`src/rtl/mole_spawner.sv`:
```
// -----------------------------------------------------------------------------
// mole_spawner
//
// Round generator for a whack-a-mole game. An 18-bit LFSR picks one or two
// mole positions per round. Moles stay raised until every one is hit (early
// clear) or until MOLE_LIFE game ticks elapse (expiry). On expiry, the moles
// still standing are added to a saturating miss counter. The game ends when
// the miss count reaches MAX_MISSES.
//
// Parameters
//   TICK_DIV   : clk cycles per game tick (>= 2)
//   MOLE_LIFE  : ticks a round's moles stay up (1..15)
//   MAX_MISSES : miss count that ends the game (1..15)
//
// Ports
//   clk        : single clock, rising edge
//   rst        : asynchronous active-high reset
//   start      : begins a game from IDLE or OVER (ignored while playing)
//   hit_reg    : per-position hit strobe from the whack logic
//   moles      : currently raised moles
//   misses     : moles that expired unhit this game, saturating at 15
//   round_cnt  : completed rounds this game, wraps 255 -> 0
//   active     : high in SPAWN and WAIT
//   game_over  : high in OVER only
//   state_dbg  : current FSM state (0 IDLE, 1 SPAWN, 2 WAIT, 3 OVER)
//
// Handshake: there is no valid/ready pair here. start is a level sampled on
// every rising edge and hit_reg is a per-cycle strobe; both are acted on in
// the cycle they are seen and need no acknowledgement.
// -----------------------------------------------------------------------------
module mole_spawner #(
  parameter int TICK_DIV   = 50000000,
  parameter int MOLE_LIFE  = 3,
  parameter int MAX_MISSES = 5
) (
  input  logic        clk,
  input  logic        rst,
  input  logic        start,
  input  logic [17:0] hit_reg,
  output logic [17:0] moles,
  output logic [3:0]  misses,
  output logic [7:0]  round_cnt,
  output logic        active,
  output logic        game_over,
  output logic [1:0]  state_dbg
);

  typedef enum logic [1:0] {
    S_IDLE  = 2'd0,
    S_SPAWN = 2'd1,
    S_WAIT  = 2'd2,
    S_OVER  = 2'd3
  } state_t;

  localparam int TW = (TICK_DIV > 2) ? $clog2(TICK_DIV) : 1;
  localparam logic [TW-1:0] TICK_LAST = TW'(TICK_DIV - 1);
  localparam logic [3:0]    LIFE_LAST = 4'(MOLE_LIFE - 1);
  localparam logic [3:0]    MISS_END  = 4'(MAX_MISSES);
  localparam logic [17:0]   LFSR_SEED = 18'h2A5C3;

  state_t        state_q, state_d;
  logic [17:0]   lfsr_q, lfsr_d;
  logic [17:0]   moles_q, moles_d;
  logic [3:0]    misses_q, misses_d;
  logic [7:0]    round_q, round_d;
  logic [TW-1:0] tick_cnt_q, tick_cnt_d;
  logic [3:0]    life_q, life_d;
  logic          active_q, active_d;
  logic          over_q, over_d;

  // Reduce a 5-bit value (0..31) to a position 0..17 with one subtraction.
  function automatic logic [4:0] mod18(input logic [4:0] v);
    return (v >= 5'd18) ? (v - 5'd18) : v;
  endfunction

  function automatic logic [4:0] popcount18(input logic [17:0] v);
    logic [4:0] c;
    c = '0;
    for (int i = 0; i < 18; i++) c = c + {4'd0, v[i]};
    return c;
  endfunction

  logic [17:0] remaining;
  logic [17:0] spawn_pat;
  logic        tick;
  logic [4:0]  miss_pop;
  logic [5:0]  miss_sum;
  logic [3:0]  miss_sat;

  always_comb begin
    remaining = moles_q & ~hit_reg;
    tick      = (tick_cnt_q == TICK_LAST);
    // Second mole only when the LFSR MSB is set; idx_a == idx_b collapses to one.
    spawn_pat = (18'd1 << mod18(lfsr_q[4:0]))
              | (lfsr_q[17] ? (18'd1 << mod18(lfsr_q[9:5])) : 18'd0);
    // Misses after a hit has already cleared its position, so a same-cycle
    // hit wins over expiry.
    miss_pop  = popcount18(remaining);
    miss_sum  = {2'b00, misses_q} + {1'b0, miss_pop};
    miss_sat  = (miss_sum > 6'd15) ? 4'hF : miss_sum[3:0];
  end

  always_comb begin
    state_d    = state_q;
    lfsr_d     = {lfsr_q[16:0], lfsr_q[17] ^ lfsr_q[10]};
    moles_d    = moles_q;
    misses_d   = misses_q;
    round_d    = round_q;
    tick_cnt_d = '0;
    life_d     = life_q;

    case (state_q)
      S_IDLE: begin
        moles_d = '0;
        if (start) begin
          state_d  = S_SPAWN;
          misses_d = '0;
          round_d  = '0;
        end
      end
      S_SPAWN: begin
        moles_d    = spawn_pat;
        tick_cnt_d = '0;
        life_d     = '0;
        state_d    = S_WAIT;
      end
      S_WAIT: begin
        tick_cnt_d = tick ? '0 : (tick_cnt_q + 1'b1);
        moles_d    = remaining;
        // Early clear takes priority over an expiry in the same cycle.
        if (remaining == 18'd0) begin
          round_d = round_q + 8'd1;
          state_d = S_SPAWN;
        end else if (tick && (life_q == LIFE_LAST)) begin
          misses_d = miss_sat;
          moles_d  = '0;
          round_d  = round_q + 8'd1;
          state_d  = (miss_sat >= MISS_END) ? S_OVER : S_SPAWN;
        end else if (tick) begin
          life_d = life_q + 4'd1;
        end
      end
      S_OVER: begin
        moles_d = '0;
        if (start) begin
          state_d  = S_SPAWN;
          misses_d = '0;
          round_d  = '0;
        end
      end
      default: state_d = S_IDLE;
    endcase

    // Status flags are registered from the next state so they line up with it.
    active_d = (state_d == S_SPAWN) || (state_d == S_WAIT);
    over_d   = (state_d == S_OVER);
  end

  always_ff @(posedge clk or posedge rst) begin
    if (rst) begin
      state_q    <= S_IDLE;
      lfsr_q     <= LFSR_SEED;
      moles_q    <= '0;
      misses_q   <= '0;
      round_q    <= '0;
      tick_cnt_q <= '0;
      life_q     <= '0;
      active_q   <= 1'b0;
      over_q     <= 1'b0;
    end else begin
      state_q    <= state_d;
      lfsr_q     <= lfsr_d;
      moles_q    <= moles_d;
      misses_q   <= misses_d;
      round_q    <= round_d;
      tick_cnt_q <= tick_cnt_d;
      life_q     <= life_d;
      active_q   <= active_d;
      over_q     <= over_d;
    end
  end

  assign moles     = moles_q;
  assign misses    = misses_q;
  assign round_cnt = round_q;
  assign active    = active_q;
  assign game_over = over_q;
  assign state_dbg = state_q;

endmodule

```
`config.mk`:
```
export PLATFORM = ihp-sg13g2
export DESIGN_NAME = mole_spawner
export DESIGN_NICKNAME = d
export VERILOG_FILES = /design/src/rtl/mole_spawner.sv
export SDC_FILE = /design/constraint.sdc
export NUM_CORES = 1
export LEC_CHECK = 0
export BUFFER_PORTS_ARGS = -buffer_cell sg13g2_buf_2
export CORE_MARGIN = 20
export CORE_UTILIZATION = 54
export CTS_BUF_LIST = sg13g2_buf_16
export DETAILED_ROUTE_END_ITERATION = 10
export PLACE_DENSITY = 0.79
export SYNTH_ARGS = -nofsm -noshare
export SYNTH_HDL_FRONTEND = slang
export SYNTH_SLANG_ARGS = --single-unit
```
`constraint.sdc`:
```
create_clock -name clk -period 2.3 [get_ports clk]
set_input_delay 0.23 -clock clk [delete_from_list [all_inputs] [get_ports clk]]
set_output_delay 0.23 -clock clk [all_outputs]
set_load 0.02 [all_outputs]
```
After elaboration in Yosys (flattened, before gate mapping)
Cells that the tools add are included.
- $add $sub $neg: 23
- order comparisons: 4
- equality and inequality tests: 14
- shift operators: 2
- muxes and demuxes: 26
- bitwise logic cells: 4
- reductions and logical operators: 10
- operator list (operator ; count):
    adder 5 x 1 -> 5 bit ; 13
    two-way mux 18 bit ; 3
    one-hot mux 18 bit (3 select lines) ; 1
    two-way mux 26 bit ; 2
    << shifter 1 x 5 -> 18 bit, first input constant ; 2
    two-way mux 4 bit ; 7
    adder 26 x 1 -> 26 bit, second input constant ; 1
    equality test 26 bit, second input constant ; 1
    two-way mux 8 bit ; 3
    bitwise AND 18 bit ; 1
    zero test 18 bit ; 1
    NOT 18 bit ; 1
    bitwise OR 18 bit ; 1
    one-hot mux 4 bit (2 select lines) ; 2
    one-hot mux 8 bit (2 select lines) ; 1
    greater-or-equal comparator 5 bit, second input constant ; 2
    two-way mux 5 bit ; 2
    subtractor 5 bit, second input constant ; 2
    adder 8 x 1 -> 8 bit, second input constant ; 1
    equality test 2 bit, second input constant ; 4
    two-way mux 2 bit ; 4
    != test 2 bit, second input constant ; 4
    AND reduction 4 bit ; 2
    adder 4 x 5 -> 6 bit ; 1
    other kinds (19) ; 21
- flip-flop bits (word level): 82
- bits of input ports: 21
- output and inout port bits: 34
- logic and storage cells: 92

Logic depth before layout (Yosys ltp)
Gate-level depths: netlist of the first run.
- depth after elaboration: 29
- mapped depth: 15

Worst setup path after synthesis of the first run
No wires, ideal clock.
- path type: reg-to-reg
- from: register moles_q[8] (netlist: moles[8])
- to: register active_q (netlist: active)
- library setup time: 0.126 ns
- arrival: 2.244 ns
- required time: 2.174 ns
- setup slack: -0.070 ns
- cell stages (with the launch flop): 14
- buffers on the path: 0
- path through: dfrbpq_1 > nor2b_2 > xnor2_1 > mux2_1 > a21oi_1 > a221oi_1 > nor4_2 > xor2_1 > xor2_1 > a21oi_2 > a221oi_1 > nor4_1 > o21ai_1 > xor2_1
- word-level cells in the longest chain between the ends: 21
- RTL lines (item ; line ; source):
    start, declared ; 63 ; logic [17:0] moles_q, moles_d;
    start signal, assigned ; 173 ; moles_q <= moles_d;
    bitwise AND 18 bit (*) ; 91 ; remaining = moles_q & ~hit_reg;
    adder 5 x 1 -> 5 bit (10 in a row) ; 79 ; for (int i = 0; i < 18; i++) c = c + {4'd0, v[i]};
    adder 4 x 5 -> 6 bit ; 99 ; miss_sum = {2'b00, misses_q} + {1'b0, miss_pop};
    > comparator 6 x 4 -> 1 bit ; 100 ; miss_sat = (miss_sum > 6'd15) ? 4'hF : miss_sum[3:0];
    two-way mux 4 bit ; 100 ;
    greater-or-equal comparator 4 x 3 -> 1 bit ; 138 ; state_d = (miss_sat >= MISS_END) ? S_OVER : S_SPAWN;
    two-way mux 2 bit ; 138 ;
    two-way mux 2 bit ; 134 ; end else if (tick && (life_q == LIFE_LAST)) begin
    two-way mux 2 bit (*) ; 131 ; if (remaining == 18'd0) begin
    one-hot mux 2 bit (3 select lines) (*) ; 112 ; case (state_q)
    named net state_d[1] ; 61 ; state_t state_q, state_d;
    equality test 2 x 1 -> 1 bit or equality test 2 bit (tied branches) ; 155 ; active_d = (state_d == S_SPAWN) || (state_d == S_WAIT);
    logical OR 1 bit (*) ; 155 ;
    named net active_d ; 68 ; logic active_q, active_d;
    end signal, assigned ; 178 ; active_q <= active_d;
    end, declared ; 68 ;
Mark *: on every way through the listed nets, which the timed path passes. The rest lies on a longest branch.
A chain may end at the register's enable or synchronous reset.

Final worst setup path of the first run
- from: register moles_q[10] (netlist: moles[10])
- to: register active_q (netlist: active)
- word-level cells in the longest chain between the ends: 19
- RTL lines (item ; line):
    bitwise AND 18 bit (*) ; 91
    adder 5 x 1 -> 5 bit (8 in a row) ; 79
    adder 4 x 5 -> 6 bit ; 99
    > comparator 6 x 4 -> 1 bit ; 100
    two-way mux 4 bit ; 100
    greater-or-equal comparator 4 x 3 -> 1 bit ; 138
    two-way mux 2 bit ; 138
    two-way mux 2 bit ; 134
    two-way mux 2 bit (*) ; 131
    one-hot mux 2 bit (3 select lines) (*) ; 112
    named net state_d[1] ; 61
    equality test 2 x 1 -> 1 bit or equality test 2 bit (tied branches) ; 155
    logical OR 1 bit (*) ; 155
    named net active_d ; 68
Marks and branches as above.

==> impl_metrics.tcl, run 1 <==
set metrics [dict create \
    grt_max_degree 17 \
    crit_family "XOR/XNOR gates" \
    layout.cells.non_filler 757 \
    avgSynthCellArea_um2 14.9 \
    nets 766 \
    skew_ns 0.00926 \
    root_buffer "buf_16" \
    hold_class "reg2reg" \
    hold_ws_ns 0.192 \
    die-area_um2 28600 \
    cts_hold_buf 0 \
    netlist_instances 604 \
    tightest_slew_ns 0.311 \
    total_power_mw 4.15 \
    hold_violations 0 \
    syn_area_um2 9000 \
    final_max_slew_viol_count 0 \
    row_count 33 \
    synth_nets 625 \
    seq_area_frac_synth 0.446 \
    first_global_vias 4621 \
    power_leakage_nw 385 \
    synth_area_leader_cell "dfrbpq_1" \
    postLayoutCellArea_um2 10900 \
    ys_warn_count 1 \
    path_buf_inv 2 \
    crit_arrival_ns 2.49 \
    die_h_um 169 \
    yosysMostFrequentCell "dfrbpq_1" \
    numClockSinks 82 \
    port_buffers 54 \
    syn_to_final_growth_pct 20.8 \
    numCtsBuffers 17 \
    drt-total-wl_mm 18.5 \
    status "finished with violations" \
    fin_ws_ns -0.0999 \
    slew_headroom 0.876 \
    vdd_ir_drop_max_mv 8.91 \
    grt_antenna_before_repair 0 \
    grt_use_total 0.0870 \
    placed_cell_area_um2 9860 \
    synth.distinct_cells 34 \
    min_period_ns 2.40 \
    post-place-ws_ns -0.104 \
    crit_type "reg2reg" \
    htree_levels 4 \
    first_pass_iters 5 \
    drv_cap 0 \
    cp_max_fo 5 \
    drive_gt1_frac 0.145 \
    tritoncts "done" \
    via_per_inst 6.36 \
    cp_common_cell "xor2_1" \
    setup_violations 5 \
    ios 55 \
    taps 0 \
    drtAntennaViolNets 0 \
    violations "max-fanout violations, negative setup slack" \
    setup_tns_ns -0.328 \
    grt_first_pass_wirelength_mm 28.9 \
    core_um2 16000 \
    synth.area.top_cells "dfrbpq_1, o21ai_1, xnor2_1" \
    clkSlewWorstSetupHoldPaths_ns 0.02 \
    ys_seq_elements 82 \
    drv_fanout 1 \
    rsz0062_at_grt "true" \
    die_w_um 169 \
    clock.fmax_ghz 0.417 \
    dp_cells 710 \
    p_per_area_nw_per_um2 381 \
    critPathRequiredTime_ns 2.39 \
    wl_per_cell_um 24.5 \
    place_congestion 0.535 \
    vias 4815 \
    post-route-period-util 1.04 \
    path_cells "nor2b_2 > xnor2_1 > xnor2_1 > buf_1 > or2_1 > a221oi_1 > nor4_2 > xor2_1 > xor2_1 > buf_1 > a21oi_2 > a221oi_1 > nor4_2 > o21ai_1 > xor2_1" \
    remaining_drc_errors 0 \
    cp-start-kind "register" \
    slowest_delay_ns 0.22 \
    slowest_stage "a221oi_1" \
    worstSetupEndpointType "register" \
    synth_flop_cell "dfrbpq_1" \
    synth_top_area_share 0.446 \
    synth.top_cells.by_count "dfrbpq_1, nor2_1, o21ai_1" \
    cts_max_path_buffers 2 \
    drtIter0Drc 355 \
    dp_hpwl_mm 14.0 \
    fin_util 0.678 \
    insertion_delay_ns 0.22 \
    start_util 0.561 \
    overflow 0 \
    n_antenna_cell 0 \
]
-- timing repair --
| action | CTS | global route |
|---|---|---|
| gates resized for setup | 0 | 15 |
| endpoints found under the setup margin | 2 | 9 |
| pin swaps | 3 | 30 |
| hold endpoints to repair | 0 | 0 |
| setup buffers | 0 | 18 |
-- cells in the final DEF, fill, tap and decap left out, drive strengths merged --
cell type	n
or3	2
xor2	22
inv	47
nand2b	21
or2	9
nor3	19
o21ai	70
nand3	22
a21oi	17
nor4	12
and4	2
dfrbpq	82
nor2	72
and2	10
buf	168
a21o	8
xnor2	42
and3	4
a22oi	9
nand2	67
nand3b	5
nand4	12
a221oi	10
nor2b	23
mux2	2
-- state kept, by name, indices dropped and copies added, names as in the netlist --
name,flops
active,1
game_over,1
lfsr_q,18
life_q,4
misses,4
moles,18
round_cnt,8
state_dbg,2
tick_cnt_q,26
-- layout make-up --
type | count | area [um2]
Fill cell | 798 | 5170
Clock inverter | 14 | 76.2
Inverter | 33 | 180
Clock buffer | 17 | 771
Sequential cell | 82 | 4020
Multi-Input combinational cell | 460 | 4620
Timing Repair Buffer | 151 | 1210
-- worst paths after layout --
| path | slack [ns] | end | cells past startpoint | startpoint |
|---|---|---|---|---|
| max | -0.1 | active | 15 | moles[10] |
| min | 0.19 | lfsr_q[12] | 0 | lfsr_q[11] |
| max reg2reg | -0.1 | active | 15 | moles[10] |
| min reg2reg | 0.19 | lfsr_q[12] | 0 | lfsr_q[11] |
| max in group asynchronous | 1.41 | moles[9] | 4 | rst |
| min in group asynchronous | 0.40 | tick_cnt_q[7] | 2 | rst |
-- logic make-up (layout without fill, tap and decap cells) --
logic type             Yosys count  after routing  share of synthesized area
multiplexers                     2              2                    0.00403
XOR/XNOR                        64             64                      0.103
AO/OA/AOI/OAI                  114            114                      0.128
AND/OR/NAND/NOR                280            280                      0.273
buffers and inverters           62            215                     0.0462
flip-flops                      82             82                      0.446
-- report_power, final --
group / total (mW) / switching [mW] / internal (mW)
clock: 1.56 / 0.481 / 1.08
sequential: 2.06 / 0.0426 / 2.02
combinational: 0.522 / 0.354 / 0.168
total: 4.15 / 0.878 / 3.27
-- metal layers --
metal / GRT usage / wire length, um
Metal3: 0.121 / 7360
Metal5: 0 / 35
Metal4: 0.00512 / 1310
Metal2: 0.236 / 9810
-- worst reg2reg max path, stage by stage (launching register included) --
cell and delay, ns:
dfrbpq_2 0.18, nor2b_2 0.11, xnor2_1 0.12, xnor2_1 0.21, buf_1 0.12, or2_1 0.09, a221oi_1 0.11, nor4_2 0.17
xor2_1 0.17, xor2_1 0.17, buf_1 0.11, a21oi_2 0.08, a221oi_1 0.22, nor4_2 0.08, o21ai_1 0.16, xor2_1 0.14
Power figures use the tool's default switching activity.
==> run 2: changes to the inputs <==
--- a/config.mk
+++ b/config.mk
@@ -7,10 +7,10 @@
 export LEC_CHECK = 0
 export BUFFER_PORTS_ARGS = -buffer_cell sg13g2_buf_2
 export CORE_MARGIN = 20
-export CORE_UTILIZATION = 54
+export CORE_UTILIZATION = 55
 export CTS_BUF_LIST = sg13g2_buf_16
 export DETAILED_ROUTE_END_ITERATION = 10
-export PLACE_DENSITY = 0.79
+export PLACE_DENSITY = 0.77
 export SYNTH_ARGS = -nofsm -noshare
 export SYNTH_HDL_FRONTEND = slang
 export SYNTH_SLANG_ARGS = --single-unit
==> constraint.sdc (replaced) <==
create_clock -name clk -period 2.6 [get_ports clk]
set_input_delay 0.26 -clock clk [delete_from_list [all_inputs] [get_ports clk]]
set_output_delay 0.26 -clock clk [all_outputs]
set_load 0.02 [all_outputs]
==> run 2 against run 1 <==
Effect of this change:
- the run ends with max-fanout violations unresolved
- non-clock buffer count decreased by 49
- hold slack improved by 0.0086 ns
- design area down 3.6%
- utilization decreased by 2.0 points
- combinational power decreased by 15%
- clock skew is 0.0031 ns lower
- first-iteration DRC count is 20% lower
- sequential share of layout area rose by 1.4 points
- critical path depth is the same
- total power is 12% lower
- critical endpoint unchanged
- largest cell class unchanged
==> impl_metrics.tcl, run 2 (synthesis gave the netlist of run 1 again) <==
set metrics [dict create \
    status "finished with violations" \
    violations "max-fanout violations" \
    die_w_um 168 \
    hold_violations 0 \
    vias 4473 \
    post-route-period-util 0.925 \
    htree_levels 4 \
    first_pass_iters 5 \
    cp-start-kind "register" \
    rr_worst_depth 15 \
    final_cell_mix "dfrbpq_1, nor2_1, o21ai_1" \
    tritoncts "done" \
    place_congestion 0.534 \
    die_h_um 168 \
    drtIter0Drc 284 \
    numClockSinks 82 \
    drive_gt1_frac 0.137 \
    row_count 33 \
    drv_cap 0 \
    root_buffer "buf_16" \
    grt_use_total 0.0823 \
    wl_per_cell_um 24.0 \
    clkSlewWorstSetupHoldPaths_ns 0.02 \
    grt_antenna_before_repair 0 \
    crit_arrival_ns 2.49 \
    endpoint "active" \
    first_global_vias 4470 \
    multi_input_area_um2 4590 \
    final_max_slew_viol_count 0 \
    taps 0 \
    dp_hpwl_mm 13.0 \
    vdd_ir_drop_max_mv 3.36 \
    core_um2 15900 \
    setup_violations 0 \
    ios 55 \
    startpoint "moles[10]" \
    die-area_um2 28200 \
    r2r_slack_ns 0.19 \
    post-place-ws_ns -0.0678 \
    cts_hold_buf 0 \
    port_buffers 54 \
    hold_class "reg2reg" \
    p_per_area_nw_per_um2 349 \
    tightest_slew_ns 0.324 \
    worstReg2RegStart "moles[10]" \
    largest_register "tick_cnt_q" \
    skew_ns 0.00616 \
    insertion_delay_ns 0.21 \
    clock.fmax_ghz 0.416 \
    fill_cells 768 \
    start_util 0.565 \
    regArea_um2 4020 \
    min_period_ns 2.41 \
    syn_to_final_growth_pct 16.4 \
    drtAntennaViolNets 0 \
    cp_max_fo 5 \
    nets 717 \
    critPathRequiredTime_ns 2.69 \
    overflow 0 \
    drt-total-wl_mm 17.0 \
    remaining_drc_errors 0 \
    n_antenna_cell 0 \
    cts_max_path_buffers 2 \
    numCtsBuffers 17 \
    largest_reg_flops 26 \
    layout.cells.most_common "dfrbpq_1" \
    via_per_inst 6.32 \
    grt_max_degree 17 \
    power_leakage_nw 411 \
    timing.rr.end "active" \
    crit_type "reg2reg" \
    slew_headroom 0.871 \
    grt_first_pass_wirelength_mm 27.1 \
    drv_fanout 1 \
    total_power_mw 3.65 \
    worstSetupEndpointType "register" \
    fin_ws_ns 0.194 \
]
run 2: cell types whose count changed in the layout (fill, tap and decap cells not counted), sizes merged:
cell	change
buf	-49
run 2: final cells by class:
type / instances / share of cell area
Clock buffer: 17 / 0.0736
Sequential cell: 82 / 0.383
Inverter: 33 / 0.0171
Multi-Input combinational cell: 460 / 0.438
Timing Repair Buffer: 102 / 0.0805
Clock inverter: 14 / 0.00727
run 2: worst min path at each step:
stage,depth (start not counted),slack [ns],endpoint,start
floorplan,0,0.18,lfsr_q[12],lfsr_q[11]
global placement,0,0.18,lfsr_q[12],lfsr_q[11]
detailed placement,0,0.19,lfsr_q[12],lfsr_q[11]
CTS,0,0.19,lfsr_q[12],lfsr_q[11]
global route,0,0.21,lfsr_q[12],lfsr_q[11]
finish,0,0.20,lfsr_q[12],lfsr_q[11]
run 2: timing repair:
item | CTS | global route
setup endpoints to repair | 0 | 7
setup buffers | 0 | 11
resized for setup | 0 | 5
run 2: stage by stage:
step / hold slack [ns] / setup TNS, ns / std cells / util / area, um2
3_5_place_dp: 0.194 / -0.101 / 666 / 0.598 / 9530
2_1_floorplan: 0.184 / 0 / 604 / - / 9000
4_1_cts: 0.188 / 0 / 697 / 0.651 / 10400
6_report: 0.201 / 0 / 708 / 0.658 / 10500
5_1_grt: 0.209 / -0.0107 / 708 / 0.658 / 10500
3_3_place_gp: 0.184 / 0 / 666 / 0.598 / 9530
run 2: layer usage:
| metal | up-vias | track usage | routed length, um |
|---|---|---|---|
| Metal3 | 134 | 0.125 | 7250 |
| Metal1 | 2288 | - | - |
| Metal5 | - | 0 | 23 |
| Metal4 | 2 | 0.00113 | 642 |
| Metal2 | 2049 | 0.213 | 9100 |
run 2: critical path: stages, from the launching register on:
cell,delay (ns)
dfrbpq_1,0.19
nor2b_2,0.14
xnor2_1,0.14
xnor2_1,0.24
buf_1,0.13
xnor2_1,0.10
a21oi_1,0.11
nor2_1,0.13
xor2_1,0.17
xor2_1,0.19
buf_1,0.11
xnor2_1,0.10
xnor2_1,0.13
nor4_2,0.16
o21ai_1,0.12
xor2_1,0.11
run 2: report_power, final:
part	internal [mW]	switching, mW
combinational	0.142	0.303
sequential	1.79	0.0376
clock	0.959	0.428
==> run 3: changes to the inputs <==
--- a/config.mk
+++ b/config.mk
@@ -7,10 +7,11 @@
 export LEC_CHECK = 0
 export BUFFER_PORTS_ARGS = -buffer_cell sg13g2_buf_2
 export CORE_MARGIN = 20
-export CORE_UTILIZATION = 55
+export CORE_UTILIZATION = 60
 export CTS_BUF_LIST = sg13g2_buf_16
+export CTS_CLUSTER_DIAMETER = 120
 export DETAILED_ROUTE_END_ITERATION = 10
-export PLACE_DENSITY = 0.77
+export PLACE_DENSITY = 0.83
 export SYNTH_ARGS = -nofsm -noshare
 export SYNTH_HDL_FRONTEND = slang
 export SYNTH_SLANG_ARGS = --single-unit
==> run 3 against run 2 <==
Effect of this change:
- the flow still finishes with violations (max-fanout violations)
- hold slack worse by 0.012 ns
- wire length up 1.7%
- critical path depth down 1
- register-to-register slack worse by 0.11 ns
- non-clock buffer count up 11
- cell count up 1.6%
- total power up 0.13%
- combinational power about the same
- design area up 0.69%
- global-route usage up 0.53 points
- highest routed layer unchanged
- utilization up 8.1 points
==> impl_metrics.tcl, run 3 (synthesis gave the netlist of run 1 again) <==
set metrics [dict create \
    ios 55 \
    worstSetupEndpointType "register" \
    fill_cells 634 \
    drv_cap 0 \
    status "finished with violations" \
    row_count 31 \
    remaining_drc_errors 0 \
    drt-total-wl_mm 17.3 \
    slowest_delay_ns 0.25 \
    core_um2 14300 \
    p_per_area_nw_per_um2 347 \
    critPathRequiredTime_ns 2.68 \
    cts_hold_buf 0 \
    timing.rr.end "active" \
    dp_hpwl_mm 12.8 \
    die-area_um2 26400 \
    die_w_um 162 \
    crit_type "reg2reg" \
    overflow 0 \
    cp_max_fo 5 \
    holdCritStartpoint "lfsr_q[11]" \
    hold_end "lfsr_q[12]" \
    nets 728 \
    dp_cells 667 \
    multi_input_area_um2 4580 \
    clkSlewWorstSetupHoldPaths_ns 0.02 \
    slew_headroom 0.859 \
    grt_first_pass_wirelength_mm 26.8 \
    numClockSinks 82 \
    r2r_slack_ns 0.08 \
    layout.cells.non_filler 719 \
    rr_worst_depth 14 \
    clock.fmax_ghz 0.397 \
    post-route-period-util 0.968 \
    htree_levels 4 \
    die_h_um 162 \
    insertion_delay_ns 0.21 \
    fin_util 0.739 \
    first_pass_iters 5 \
    via_per_inst 6.48 \
    final_cell_mix "dfrbpq_1, nor2_1, o21ai_1" \
    cts_max_path_buffers 2 \
    vias 4658 \
    cp-start-kind "register" \
    drive_gt1_frac 0.136 \
    numCtsBuffers 17 \
    n_antenna_cell 0 \
    syn_to_final_growth_pct 17.2 \
    drtIter0Drc 307 \
    cp_common_cell "xor2_1" \
    root_buffer "buf_16" \
    place_congestion 0.541 \
    violations "max-fanout violations" \
    min_period_ns 2.52 \
    setup_violations 0 \
    slowest_stage "nand4_1" \
    hold_class "reg2reg" \
    port_buffers 54 \
    crit_arrival_ns 2.60 \
    drv_fanout 1 \
    wl_per_cell_um 24.1 \
    largest_reg_flops 26 \
    layout.cells.most_common "dfrbpq_1" \
    start_util 0.630 \
    tightest_slew_ns 0.352 \
    path_cells "buf_1 > nand2b_1 > o21ai_1 > nand4_1 > a21o_1 > a221oi_1 > nor4_2 > xor2_1 > xor2_1 > a21oi_2 > a221oi_1 > nor4_1 > o21ai_1 > xor2_1" \
    grt_max_degree 17 \
    rsz0062_at_grt "true" \
    grt_use_total 0.0876 \
    crit_family "compound AO/OA/AOI/OAI gates" \
    worstReg2RegStart "moles[12]" \
    setup_tns_ns 0 \
    vdd_ir_drop_max_mv 5.60 \
    largest_register "tick_cnt_q" \
    regArea_um2 4020 \
    hold_violations 0 \
    final_max_slew_viol_count 0 \
    power_leakage_nw 304 \
    first_global_vias 4394 \
    skew_ns 0.00559 \
    taps 0 \
    tritoncts "done" \
    min_path_cells 0 \
    drtAntennaViolNets 0 \
    grt_antenna_before_repair 0 \
    path_buf_inv 1 \
]
run 3: cell count changes in the layout (fill, tap and decap cells not counted):
cell    delta
nor4_2     -1
buf_2      +2
buf_1      +9
nor4_1     +1
run 3: layout make-up:
cell class,instances,share of cell area
Sequential cell,82,0.381
Clock inverter,14,0.00722
Clock buffer,17,0.0731
Timing Repair Buffer,113,0.0878
Inverter,33,0.0170
Multi-Input combinational cell,460,0.434
run 3: worst register-to-register path: stages (launching register included):
cell,delay [ns]
dfrbpq_2,0.18
buf_1,0.08
nand2b_1,0.10
o21ai_1,0.17
nand4_1,0.25
a21o_1,0.17
a221oi_1,0.22
nor4_2,0.10
xor2_1,0.13
xor2_1,0.21
a21oi_2,0.13
a221oi_1,0.23
nor4_1,0.11
o21ai_1,0.16
xor2_1,0.13
run 3: worst max path at each step:
stage	endpoint	slack (ns)	start	depth (start not counted)
6_report	active	0.08	moles[12]	14
5_1_grt	active	-0.07	moles[12]	15
4_1_cts	active	0.06	moles[12]	13
3_5_place_dp	active	-0.03	hit_reg[2]	14
3_3_place_gp	active	0.12	hit_reg[2]	14
2_1_floorplan	active	0.23	moles[8]	13
run 3: repair_timing:
item	in CTS	in global routing
setup endpoints to repair	0	5
setup buffers	0	21
resized for setup	0	4
run 3: per-layer routing:
metal   track usage  up-vias  routed length (um)  part of all wire
Metal5            0        -                  20            0.0012
Metal4            0        5                 900             0.052
Metal3        0.132      200                7360              0.43
Metal1            -     2317                   -                 -
Metal2        0.230     2136                9020              0.52
run 3: per-stage QoR:
step / worst slack, ns / hold WS, ns / instance area, um2 / total power, mW
2_1_floorplan: 0.230 / 0.184 / 9000 / 2.13
3_3_place_gp: 0.123 / 0.185 / 9540 / 2.26
3_5_place_dp: -0.0267 / 0.186 / 9540 / 2.27
4_1_cts: 0.0600 / 0.184 / 10400 / 3.67
5_1_grt: -0.0650 / 0.184 / 10600 / 3.77
6_report: 0.0839 / 0.189 / 10600 / 3.66
run 3: report_power, final:
part | switching (mW) | internal [mW] | total, mW
clock | 0.428 | 0.959 | 1.39
sequential | 0.0403 | 1.79 | 1.83
combinational | 0.302 | 0.144 | 0.446
